$ cat config.mk
export PLATFORM = ihp-sg13g2
export DESIGN_NAME = spi_address_sequencer
export DESIGN_NICKNAME = d
export VERILOG_FILES = /design/src/rtl/spi_address_sequencer.sv
export SDC_FILE = /design/constraint.sdc
export NUM_CORES = 1
export LEC_CHECK = 0
export ABC_AREA = 1
export ABC_CLOCK_PERIOD_IN_PS = 3200
export BUFFER_PORTS_ARGS = -buffer_cell sg13g2_buf_2
export CAP_MARGIN = 25
export CORE_UTILIZATION = 52
export CTS_BUF_LIST = sg13g2_buf_8 sg13g2_buf_16
export CTS_CLUSTER_DIAMETER = 60
export DETAILED_ROUTE_END_ITERATION = 10
export PLACE_DENSITY = 0.78
export SLEW_MARGIN = 20
export SYNTH_ARGS = -nofsm -noshare
export SYNTH_HDL_FRONTEND = slang
export SYNTH_SLANG_ARGS = --single-unit
$ cat constraint.sdc
create_clock -name clk -period 3.2 [get_ports clk]
set_input_delay 0.32 -clock clk [delete_from_list [all_inputs] [get_ports clk]]
set_output_delay 0.32 -clock clk [all_outputs]
set_load 0.005 [all_outputs]
$ cat src/rtl/spi_address_sequencer.sv
// Address generator for the SPI flash fetch path: loadable base, programmable
// step, bounded wrap between wrap_base and limit, and a counted burst mode.
module spi_address_sequencer #(
  parameter int ADDR_W  = 24,
  parameter int STEP    = 16,
  parameter int LEN_W   = 8,
  parameter bit WRAP_EN = 1'b1
) (
  input  logic              clk,
  input  logic              rst_n,
  input  logic              initP,
  input  logic              loadP,
  input  logic [ADDR_W-1:0] load_addr,
  input  logic              startP,
  input  logic [LEN_W-1:0]  burst_len,
  input  logic              incP,
  input  logic [ADDR_W-1:0] limit,
  input  logic [ADDR_W-1:0] wrap_base,
  output logic [ADDR_W-1:0] address,
  output logic [LEN_W-1:0]  remaining,
  output logic              busy,
  output logic              doneP,
  output logic              wrapP
);

  typedef enum logic [1:0] {
    ST_IDLE = 2'b00,
    ST_RUN  = 2'b01,
    ST_DONE = 2'b10
  } state_e;

  localparam logic [ADDR_W:0] STEP_EXT = (ADDR_W+1)'(STEP);

  state_e            state_q, state_d;
  logic [ADDR_W-1:0] address_q, address_d;
  logic [LEN_W-1:0]  remaining_q, remaining_d;
  logic              wrap_q, wrap_d;

  logic [ADDR_W:0]   sum;
  logic [ADDR_W-1:0] next_addr;
  logic              wrap_event;

  // The extra sum bit lets limit==0 behave as 2^ADDR_W and exposes the carry.
  always_comb begin
    sum = {1'b0, address_q} + STEP_EXT;
    if (WRAP_EN && (limit != '0)) begin
      wrap_event = (sum >= {1'b0, limit});
      next_addr  = wrap_event ? wrap_base : sum[ADDR_W-1:0];
    end else begin
      wrap_event = sum[ADDR_W];
      next_addr  = sum[ADDR_W-1:0];
    end
  end

  always_comb begin
    // NOTE: every signal gets a default first so no path leaves it unassigned,
    // which would otherwise infer a latch.
    address_d   = address_q;
    remaining_d = remaining_q;
    wrap_d      = 1'b0;
    state_d     = (state_q == ST_DONE) ? ST_IDLE : state_q;

    if (initP) begin
      address_d   = '0;
      remaining_d = '0;
      state_d     = ST_IDLE;
    end else if (loadP) begin
      address_d   = load_addr;
      remaining_d = '0;
      state_d     = ST_IDLE;
    end else if (startP) begin
      // A zero-length burst completes at once and leaves nothing remaining.
      remaining_d = burst_len;
      state_d     = (burst_len != '0) ? ST_RUN : ST_DONE;
    end else if (incP) begin
      address_d = next_addr;
      wrap_d    = wrap_event;
      if (state_q == ST_RUN) begin
        remaining_d = remaining_q - LEN_W'(1);
        if (remaining_q == LEN_W'(1)) state_d = ST_DONE;
      end
    end
  end

  // NOTE: sequential state uses non-blocking assignments so every flop samples
  // the pre-edge values regardless of statement order.
  always_ff @(posedge clk or negedge rst_n) begin
    if (!rst_n) begin
      state_q     <= ST_IDLE;
      address_q   <= '0;
      remaining_q <= '0;
      wrap_q      <= 1'b0;
    end else begin
      state_q     <= state_d;
      address_q   <= address_d;
      remaining_q <= remaining_d;
      wrap_q      <= wrap_d;
    end
  end

  assign address   = address_q;
  assign remaining = remaining_q;
  assign busy      = (state_q == ST_RUN);
  assign doneP     = (state_q == ST_DONE);
  assign wrapP     = wrap_q;

endmodule

Yosys cells after proc, flatten, opt, wreduce, memory -nomap -nowiden --
Index checks and enable logic that the tools add are counted.
Storage, ports and cells: flip-flop bits (word level) 35, latch bits 0, memory bits (writable) 0, bits in read-only memories 0, input port bits 86, output and inout port bits 35, logic and storage cells 42, memories 0
Cells by class: add/sub/neg operators 2, multiply operators 0, div/mod/pow operators 0, order comparisons 1, equal/unequal tests 4, shift operators 0, muxes and demuxes 24, bitwise gates (word level) 0, reduce and logical (&&, ||, !) cells 7
Operator list (count):
- $mux 24 | 6
- $mux 8 | 5
- $add 24x5->25 const B | 1
- $ge 25x24->1 | 1
- $reduce_bool 24->1 | 1
- $mux 2 | 8
- $eq 8x1->1 const B | 1
- $reduce_bool 4->1 | 2
- $reduce_bool 8->1 | 1
- $sub 8x1->8 const B | 1
- $mux 1 | 5
- $reduce_and 2->1 | 2
- $ne 3x3->1 const B | 1
- $reduce_bool 3->1 | 1
- $eq 2x1->1 const B | 1
- $eq 2x2->1 const B | 1

Logic depth before layout (Yosys ltp) --
Gate-level depths: netlist of the first run.
depth after elaboration 8, gate-level depth with buffers 32, gate-level depth less buffers 30

Worst setup path after synthesis of the first run --
No wires, ideal clock.
path kind reg2reg, from reg address_q[4] (netlist: address[4]), to reg address_q[20] (netlist: address[20]), setup time 123 ps, data arrival time 2245 ps, required time 3077 ps, slack 832 ps, stages on the path, launching flop included 24, buffers on the path 3, period minus slack after synthesis 2368 ps, cells stage by stage dfrbpq_1 > buf_8 > nand2_2 > nor3_2 > nand4_1 > nor3_2 > nand3_1 > nor2_2 > nand2_2 > nor2_2 > nand3_1 > nand2b_1 > nand2b_2 > xnor2_1 > inv_1 > a22oi_1 > nand2_2 > nand2_2 > nand2_2 > buf_8 > buf_8 > nand2_1 > nand3_1 > a21oi_1
On the way: cells in the longest elaborated chain, start to end 8
RTL lines:
- start: declaration | line 35 | logic [ADDR_W-1:0] address_q, address_d;
- start signal: assignment | line 95 | address_q <= address_d;
- $add 24x5->25 (*) | line 45 | sum = {1'b0, address_q} + STEP_EXT;
- $ge 25x24->1 | line 47 | wrap_event = (sum >= {1'b0, limit});
- $mux 24 | line 48 | next_addr = wrap_event ? wrap_base : sum[ADDR_W-1:0];
- $mux 24 (*) | line 46 | if (WRAP_EN && (limit != '0)) begin
- $mux 24 (*) | line 75 | end else if (incP) begin
- $mux 24 (*) | line 71 | end else if (startP) begin
- $mux 24 (*) | line 67 | end else if (loadP) begin
- $mux 24 (*) | line 63 | if (initP) begin
Mark *: on every way between the ends. The rest lies on a longest branch, timed or not. The select of a mux whose other input is x is not followed. A chain may end at the register's enable or synchronous reset.

Worst setup path after layout of the first run --
from reg address_q[4] (netlist: address[4]), to reg address_q[5] (netlist: address[5])
The elaborated chain is that of the path after synthesis.

==> impl_metrics.py, run 1 <==
metrics = {
    "place": {
        "io_buffers": 120,
        "globalplace.congestion": 0.537,
        "dp_hpwl_mm": 11.9,
        "place_area_sq_um": 6430,
    },
    "routing": {
        "wire_per_inst_um": 22.9,
        "wl_metal2_mm": 7.41,
        "dr.pass1.iters": 4,
        "drt-initial-drc-count": 263,
        "dr_wl_metal3_mm": 6.09,
        "vias": 3517,
        "ant_nets": 0,
        "wl_metal4_um": 757,
        "drcViolationCount": 0,
        "routed_wl_mm": 14.3,
        "viasPerCell": 5.65,
    },
    "synthesis": {
        "synth.distinct_cells": 27,
        "synth_area_sq_um": 5380,
        "synth_seq_cells": 35,
        "yosysTopAreaCellShare": 0.319,
        "yosys_warnings": 1,
        "ys.flop_type": "dfrbpq_1",
        "synth.cells.most_frequent": "98 x nand2_1, 72 x inv_1, 61 x nor2_1",
        "synthCells": 481,
        "yosysSeqAreaShare": 0.319,
        "synth_largest_area_cell": "dfrbpq_1",
        "yosysMostFrequentCell": "nand2_1",
        "synth.avg_cell_area_sq_um": 11.2,
        "syn-num-nets": 567,
        "synthTopCellsByArea": "dfrbpq_1 32%, nand2_1 13%, nand3_1 9.8%",
    },
    "setup_path": {
        "end_kind": "register",
        "critPathLaunch": "address[4]",
        "crit_path_max_fanout": 8,
        "reg2reg_from": "address[4]",
        "crit_type": "register to register",
        "worstPathRequired_ns": 3.25,
        "worstPathArrival_ns": 2.91,
        "critPathLaunchType": "register",
    },
    "sta": {
        "fmax_mhz": 349,
        "setup_violations": 0,
        "rsz0062_at_grt": "no",
        "drv_fanout": 0,
        "hold_slack_ns": 0.319,
        "period_share": 0.895,
        "maxSlewHeadroom": 0.854,
        "timing.clock.skew_ns": 0.00278,
        "fin_crit_ns": 2.87,
        "maxSlewViolCount": 0,
        "worst_slew_pin_slew_ns": 0.366,
        "hold_violations": 0,
        "finalSetupTns_ns": 0,
    },
    "pwr": {
        "leakage_nw": 234,
        "ir_worst_vdd_uv": 5360,
        "powerDensity_nw_per_um2": 200,
    },
    "global_route": {
        "busiest_layer": "Metal2",
        "use_metal2": 0.269,
        "grt_pass1_wl_mm": 21.8,
        "first_global_vias": 3426,
        "overflow": 0,
        "grt_antenna_before_repair": 0,
        "grt_max_degree": 9,
        "grtUsagemetal4": 0.00634,
        "grt_use_total": 0.105,
        "grtUsagemetal3": 0.158,
    },
    "floorplanning": {
        "die_area_sq_um": 18700,
        "initial_utilization": 0.541,
        "taps": 0,
        "die_w_um": 137,
        "rows": 26,
        "num_io_pins": 121,
        "fp.dieH_um": 137,
        "core_sq_um": 9950,
    },
    "cells_and_area": {
        "nets": 705,
        "stdcell_area_sq_um": 6690,
        "drive_gt1_frac": 0.230,
        "diodes": 0,
        "syn2layout_area_growth_pct": 24.3,
        "fill_cells": 562,
    },
    "clock_tree": {
        "htreeDepth": 3,
        "cts_sinks": 35,
        "clock-root-buffer": "buf_8",
        "clockBufferDepth": 2,
        "clk_latency_ns": 0.17,
        "postCtsHoldBufs": 0,
        "cts_tree": "built",
        "cts_made_buffers": 9,
        "cts.clk_slew.worst_paths_ns": 0.03,
    },
    "worst_hold_path": {
        "worstHoldPathType": "register to register",
        "min-delay-start": "address[15]",
    },
    "run_status": {
        "outcome": "complete, no violations",
    },
    "flow_run": {
        "drv_cap": 0,
    },
}
## flip-flops by register name (all words and copies together), names as in the netlist
| name | count |
|---|---|
| address | 24 |
| state_q | 2 |
| wrapP | 1 |
| remaining | 8 |
## critical path, stage by stage, from the launching register on
cell,delay [ns]
dfrbpq_1,0.27
nand2_2,0.09
nor3_2,0.15
nand4_1,0.21
nor3_2,0.10
nand3_1,0.15
nor2_2,0.12
nand2_2,0.08
nor2_2,0.08
nand3_1,0.17
nand2b_1,0.15
nand2b_2,0.14
xnor2_1,0.11
inv_1,0.07
a22oi_1,0.09
nand2_2,0.07
nand2_2,0.07
nand2_2,0.11
buf_1,0.15
buf_1,0.14
nand2_1,0.05
nand3_1,0.08
a21oi_1,0.08
## path summary, 6_finish.rpt
path | endpoint | slack, ns | cells past startpoint
min in group asynchronous | address[1] | 0.39 | 1
max | address[5] | 0.33 | 22
max reg2reg | address[5] | 0.33 | 22
min reg2reg | address[15] | 0.32 | 2
min | address[15] | 0.32 | 2
max in group asynchronous | state_q[0] | 2.15 | 4
## routing by layer
layer | vias to the layer above | part of all wire
Metal5 | - | 0
Metal1 | 1848 | -
Metal4 | 0 | 0.053
Metal2 | 1544 | 0.52
Metal3 | 125 | 0.43
## cells by family (layout without fill, tap and decap cells)
| kind of cell | after synthesis | in the layout | synth area share |
|---|---|---|---|
| flops | 35 | 35 | 0.319 |
| xor+xnor | 10 | 10 | 0.0270 |
| buf+inv | 93 | 234 | 0.114 |
| compound gates | 78 | 78 | 0.135 |
| simple gates | 265 | 265 | 0.406 |
## layout by cell type (no fill, tap or decap), drive strengths merged
cell type and instances:
a21oi 58, a22oi 7, and2 3, and3 1
buf 157, dfrbpq 35, inv 77, nand2 104
nand2b 10, nand3 58, nand3b 1, nand4 5
nor2 64, nor2b 6, nor3 6, nor4 7
o21ai 13, xnor2 7, xor2 3
## layout make-up
class | instances | area (sq um) | area share
Multi-Input combinational cell | 353 | 3060 | 0.456
Sequential cell | 35 | 1710 | 0.256
Timing Repair Buffer | 148 | 1290 | 0.193
Inverter | 72 | 392 | 0.0586
Clock buffer | 9 | 212 | 0.0317
Clock inverter | 5 | 27.2 | 0.00407
## where the power goes
group          total [mW]  switching [mW]  internal (mW)
registers           0.687          0.0351          0.651
logic               0.311           0.179          0.133
clock network       0.342           0.131          0.211
## repair_timing
item                       in CTS  in global routing
setup endpoints to repair       0                 12
gates resized for setup         0                  0
setup buffers                   0                  3
## metrics by stage
step	power [mW]	utilization	cells	worst slack, ns
floorplan	0.879	-	481	0.832
global placement	0.991	0.646	605	0.425
detailed placement	1.00	0.646	605	0.293
CTS	1.34	0.670	619	0.250
global route	1.41	0.672	622	0.0445
finish	1.34	0.672	622	0.335
Note: power is estimated with default switching activity, not from simulation.
==> run 2: changes to the inputs <==
--- a/config.mk
+++ b/config.mk
@@ -7,13 +7,13 @@
 export LEC_CHECK = 0
 export ABC_AREA = 1
 export ABC_CLOCK_PERIOD_IN_PS = 3200
-export BUFFER_PORTS_ARGS = -buffer_cell sg13g2_buf_2
 export CAP_MARGIN = 25
-export CORE_UTILIZATION = 52
+export CORE_UTILIZATION = 61
 export CTS_BUF_LIST = sg13g2_buf_8 sg13g2_buf_16
 export CTS_CLUSTER_DIAMETER = 60
 export DETAILED_ROUTE_END_ITERATION = 10
-export PLACE_DENSITY = 0.78
+export DONT_BUFFER_PORTS = 1
+export PLACE_DENSITY = 0.74
 export SLEW_MARGIN = 20
 export SYNTH_ARGS = -nofsm -noshare
 export SYNTH_HDL_FRONTEND = slang
==> run 2 against run 1 <==
Die area down 11%. Highest routed layer unchanged. Maximum frequency grew 0.54%. Largest power group unchanged. Power decreased by 6.3%. Worst setup slack improved by 0.015 ns. Final cell count decreased by 20%. Routed wire length decreased by 8.2%. Sequential power increased by 1%.
==> impl_metrics.py, run 2 (synthesis gave the netlist of run 1 again) <==
metrics = {
    "routing": {
        "ant_nets": 0,
        "wl_metal2_mm": 6.50,
        "routed_wl_mm": 13.1,
        "viasPerCell": 6.23,
        "wl_metal4_um": 697,
        "drt-initial-drc-count": 216,
        "vias": 3096,
        "dr.pass1.iters": 5,
        "drcViolationCount": 0,
        "dr_wl_metal3_mm": 5.90,
        "wire_per_inst_um": 26.4,
    },
    "sta": {
        "maxSlewViolCount": 0,
        "finalSetupTns_ns": 0,
        "hold_slack_ns": 0.250,
        "hold_violations": 0,
        "fin_crit_ns": 2.85,
        "setup_violations": 0,
        "maxSlewHeadroom": 0.818,
        "worst_slew_pin_slew_ns": 0.456,
        "fmax_mhz": 351,
        "drv_fanout": 0,
        "period_share": 0.891,
        "rsz0062_at_grt": "no",
        "fin_ws_ns": 0.350,
        "timing.clock.skew_ns": 0.00223,
    },
    "floorplanning": {
        "initial_utilization": 0.634,
        "rows": 24,
        "taps": 0,
        "die_w_um": 129,
        "num_io_pins": 121,
        "core_sq_um": 8490,
        "fp.dieH_um": 129,
        "die_area_sq_um": 16600,
    },
    "pwr": {
        "leakage_nw": 198,
        "pwr-share-seq": 0.554,
        "powerDensity_nw_per_um2": 225,
        "p_int_uw": 946,
        "p_switching_uw": 310,
        "clkPwrFrac": 0.271,
        "ir_worst_vdd_uv": 1830,
        "pwr-share-comb": 0.175,
        "p_sw_frac": 0.247,
    },
    "setup_path": {
        "end_kind": "register",
        "r2r_end": "address[1]",
        "cp_common_cell": "nand2_2",
        "ff2ff_path_depth": 21,
        "worstPathRequired_ns": 3.24,
        "cp_num_cells": 21,
        "critPathBufInv": 1,
        "cp_slowest_cell": "dfrbpq_1",
        "crit_family": "simple AND/OR/NAND/NOR gates",
        "r2r_slack_ns": 0.35,
        "reg2reg_from": "address[4]",
        "crit_type": "register to register",
        "crit_path_max_fanout": 8,
        "worstPathArrival_ns": 2.89,
        "critPathLaunchType": "register",
        "cp_cell_sequence": "nand2_2 -> nor3_2 -> nand4_1 -> nor3_2 -> nand3_1 -> nor2_2 -> nand2_2 -> nor2_2 -> nand3_1 -> nand2b_1 -> nand2b_2 -> xnor2_1 -> a22oi_1 -> nand2_1 -> nand2_2 -> nand2_2 -> nand2_2 -> buf_1 -> nor2_1 -> nor2b_1 -> a21oi_1",
        "slowest_delay_ns": 0.28,
    },
    "place": {
        "globalplace.congestion": 0.540,
        "dp_slack_ns": 0.377,
        "io_buffers": 0,
        "dp_hpwl_mm": 10.9,
    },
    "cells_and_area": {
        "nets": 580,
        "largest_reg_flops": 24,
        "final_cell_mix": "98 x nand2_1, 77 x inv_1, 61 x nor2_1",
        "mostFrequentLayoutCell": "nand2_1",
        "fill_cells": 504,
        "diodes": 0,
        "drive_gt1_frac": 0.0463,
        "syn2layout_area_growth_pct": 3.44,
    },
    "global_route": {
        "grt_max_degree": 36,
        "overflow": 0,
        "grt_use_total": 0.109,
        "first_global_vias": 2949,
        "grt_antenna_before_repair": 0,
        "grt_pass1_wl_mm": 19.6,
    },
    "clock_tree": {
        "postCtsHoldBufs": 0,
        "clk_latency_ns": 0.17,
        "clockBufferDepth": 2,
        "cts_made_buffers": 9,
        "htreeDepth": 3,
        "postCtsSetupBuffers": 0,
        "cts_tree": "built",
        "cts.repair.resized": 0,
        "cts_sinks": 35,
        "cts.clk_slew.worst_paths_ns": 0.03,
        "clock-root-buffer": "buf_8",
    },
    "worst_hold_path": {
        "worstHoldPathType": "input port to asynchronous set/reset pin",
    },
    "run_status": {
        "outcome": "complete, no violations",
    },
    "flow_run": {
        "drv_cap": 0,
    },
}
==> run 2: cell count changes in the layout (fill, tap and decap cells not counted), sizes merged <==
cell,previous run,this run
buf,157,32
==> run 2: metrics by stage <==
stage | power, mW | utilization | area, sq um | instances
3_3_place_gp | 0.914 | 0.628 | 5330 | 483
3_5_place_dp | 0.919 | 0.628 | 5330 | 483
4_1_cts | 1.26 | 0.656 | 5570 | 497
2_1_floorplan | 0.879 | - | 5380 | 481
6_report | 1.26 | 0.656 | 5570 | 497
5_1_grt | 1.32 | 0.656 | 5570 | 497
==> run 2: worst max-delay path by stage <==
stage / from / endpoint
CTS: address[4] / address[1]
global placement: address[4] / address[8]
detailed placement: address[4] / address[1]
floorplan: address[4] / address[20]
finish: address[4] / address[1]
global route: address[4] / address[9]
==> run 2: power by group through the flow <==
stage                     clock network [mW]  logic [mW]  registers [mW]
after floorplan                            0       0.195           0.683
after global placement                     0       0.212           0.701
after detailed placement                   0       0.217           0.702
after CTS                              0.346       0.218           0.698
after global routing                   0.364       0.253           0.702
final                                  0.340       0.220           0.696
==> run 2: per-layer routing <==
| metal | share of wire | GRT usage | vias to the layer above |
|---|---|---|---|
| Metal3 | 0.45 | 0.173 | 118 |
| Metal2 | 0.50 | 0.276 | 1375 |
| Metal4 | 0.053 | 0 | 0 |
| Metal1 | - | - | 1603 |
| Metal5 | 0 | 0 | - |
==> run 2: layout make-up <==
cell class,count,area [sq um],share of cell area
Sequential cell,35,1710,0.308
Clock buffer,9,212,0.0381
Clock inverter,5,27.2,0.00489
Inverter,72,392,0.0704
Timing Repair Buffer,23,167,0.0300
Multi-Input combinational cell,353,3060,0.549
==> run 3: changes to the inputs <==
--- a/config.mk
+++ b/config.mk
@@ -13,7 +13,7 @@
 export CTS_CLUSTER_DIAMETER = 60
 export DETAILED_ROUTE_END_ITERATION = 10
 export DONT_BUFFER_PORTS = 1
-export PLACE_DENSITY = 0.74
+export PLACE_DENSITY = 0.83
 export SLEW_MARGIN = 20
 export SYNTH_ARGS = -nofsm -noshare
 export SYNTH_HDL_FRONTEND = slang
==> run 3 against run 2 <==
Register-to-register slack about the same. Final cell count increased by 0.40%. Power increased by 0.52%. Largest cell class unchanged. Critical path type unchanged.
==> impl_metrics.py, run 3 (synthesis gave the netlist of run 1 again) <==
metrics = {
    "clock_tree": {
        "cts.repair.resized": 0,
        "cts_sinks": 35,
        "htreeDepth": 3,
        "cts.clk_slew.worst_paths_ns": 0.03,
        "clockBufferDepth": 2,
        "cts_made_buffers": 9,
        "clock-root-buffer": "buf_8",
        "postCtsHoldBufs": 0,
        "cts_tree": "built",
        "clk_latency_ns": 0.17,
    },
    "sta": {
        "worst_slew_pin_slew_ns": 0.406,
        "rsz0062_at_grt": "no",
        "timing.clock.skew_ns": 0.00432,
        "maxSlewHeadroom": 0.838,
        "setup_violations": 0,
        "hold_violations": 0,
        "finalSetupTns_ns": 0,
        "drv_fanout": 0,
        "fmax_mhz": 353,
        "period_share": 0.886,
        "maxSlewViolCount": 0,
        "fin_crit_ns": 2.84,
    },
    "floorplanning": {
        "initial_utilization": 0.634,
        "die_w_um": 129,
        "num_io_pins": 121,
        "fp.dieH_um": 129,
        "rows": 24,
        "taps": 0,
        "die_area_sq_um": 16600,
        "core_sq_um": 8490,
    },
    "routing": {
        "drcViolationCount": 0,
        "drt-initial-drc-count": 186,
        "dr.pass1.iters": 4,
        "wire_per_inst_um": 26.2,
        "routed_wl_mm": 13.1,
        "vias": 3073,
        "ant_nets": 0,
        "viasPerCell": 6.16,
    },
    "pwr": {
        "ir_worst_vdd_uv": 2710,
        "clkPwrFrac": 0.271,
        "pwr-share-seq": 0.552,
        "p_int_uw": 946,
        "pwr-share-comb": 0.177,
        "p_sw_frac": 0.250,
        "leakage_nw": 201,
        "powerDensity_nw_per_um2": 226,
        "p_switching_uw": 316,
    },
    "global_route": {
        "first_global_vias": 3030,
        "use_metal2": 0.270,
        "grt_pass1_wl_mm": 19.9,
        "grt_use_total": 0.110,
        "grtUsagemetal3": 0.175,
        "grtUsagemetal4": 0.00460,
        "grt_max_degree": 36,
        "busiest_layer": "Metal2",
        "grt_antenna_before_repair": 0,
        "overflow": 0,
    },
    "cells_and_area": {
        "mostFrequentLayoutCell": "nand2_1",
        "utilization": 0.657,
        "drive_gt1_frac": 0.0461,
        "multi_input_area_sq_um": 3060,
        "final_cell_mix": "98 x nand2_1, 77 x inv_1, 61 x nor2_1",
        "diodes": 0,
        "syn2layout_area_growth_pct": 3.71,
        "nets": 582,
        "fill_cells": 474,
        "seqCellArea_sq_um": 1710,
        "largest_reg_flops": 24,
    },
    "place": {
        "globalplace.congestion": 0.556,
        "dp_hpwl_mm": 10.8,
        "io_buffers": 0,
    },
    "setup_path": {
        "end_kind": "register",
        "worstPathArrival_ns": 2.88,
        "worstPathRequired_ns": 3.25,
        "crit_path_max_fanout": 8,
        "crit_type": "register to register",
        "critPathLaunchType": "register",
    },
    "run_status": {
        "outcome": "complete, no violations",
    },
    "flow_run": {
        "drv_cap": 0,
    },
    "worst_hold_path": {
        "worstHoldPathType": "input port to asynchronous set/reset pin",
    },
}
==> run 3: area by class of cell <==
class | count | area share
clock buffer | 9 | 0.0380
multi-input combinational | 353 | 0.547
inverter | 72 | 0.0702
sequential | 35 | 0.307
clock inverter | 5 | 0.00487
timing repair buffer | 25 | 0.0325
==> run 3: path summary, 6_finish.rpt <==
check / startpoint / to / slack [ns] / depth (start not counted)
setup reg to reg: address[4] / address[6] / 0.36 / 21
hold / removal: rst_n / remaining[0] / 0.24 / 0
setup / recovery: address[4] / address[6] / 0.36 / 21
hold reg to reg: state_q[0] / state_q[0] / 0.32 / 2
min in group clk: startP / state_q[0] / 0.25 / 2
max in group asynchronous: rst_n / address[4] / 2.92 / 0
==> run 3: worst max-delay path, stage by stage (launching register included) <==
cell and delay, ns:
dfrbpq_1 0.27, nand2_2 0.09, nor3_2 0.14, nand4_1 0.25, nor3_2 0.11, nand3_1 0.14
nor2_2 0.10, nand2_2 0.08, nor2_2 0.09, nand3_1 0.17, nand2b_1 0.15, nand2b_2 0.14
xnor2_1 0.12, a22oi_1 0.09, nand2_1 0.08, nand2_2 0.04, nand2_2 0.10, buf_1 0.16
buf_1 0.14, nand3_1 0.05, nand3_1 0.10, a21oi_1 0.08
==> run 3: power groups by stage <==
stage / combinational (mW) / sequential (mW) / clock (mW)
after floorplan: 0.195 / 0.683 / 0
after global placement: 0.211 / 0.701 / 0
after detailed placement: 0.220 / 0.702 / 0
after CTS: 0.221 / 0.698 / 0.344
after global routing: 0.255 / 0.704 / 0.363
final: 0.224 / 0.696 / 0.342
==> run 3: per-layer routing <==
metal | wire, um | part of all wire
Metal2 | 6510 | 0.50
Metal3 | 5920 | 0.45
Metal4 | 614 | 0.047
Metal5 | 18 | 0.0014
==> run 3: what timing repair did <==
item,CTS,global route
hold endpoints to repair,0,0
setup endpoints to repair,0,10
setup buffers,0,3
==> run 3: stage by stage <==
| stage | total power [mW] | hold slack, ns | instances | setup slack (ns) | cell area (sq um) |
|---|---|---|---|---|---|
| after detailed placement | 0.922 | 0.316 | 482 | 0.363 | 5320 |
| after global routing | 1.32 | 0.234 | 499 | 0.0919 | 5580 |
| after floorplan | 0.879 | 0.297 | 481 | 0.832 | 5380 |
| final | 1.26 | 0.245 | 499 | 0.365 | 5580 |
| after CTS | 1.26 | 0.240 | 496 | 0.324 | 5560 |
| after global placement | 0.912 | 0.314 | 482 | 0.506 | 5320 |
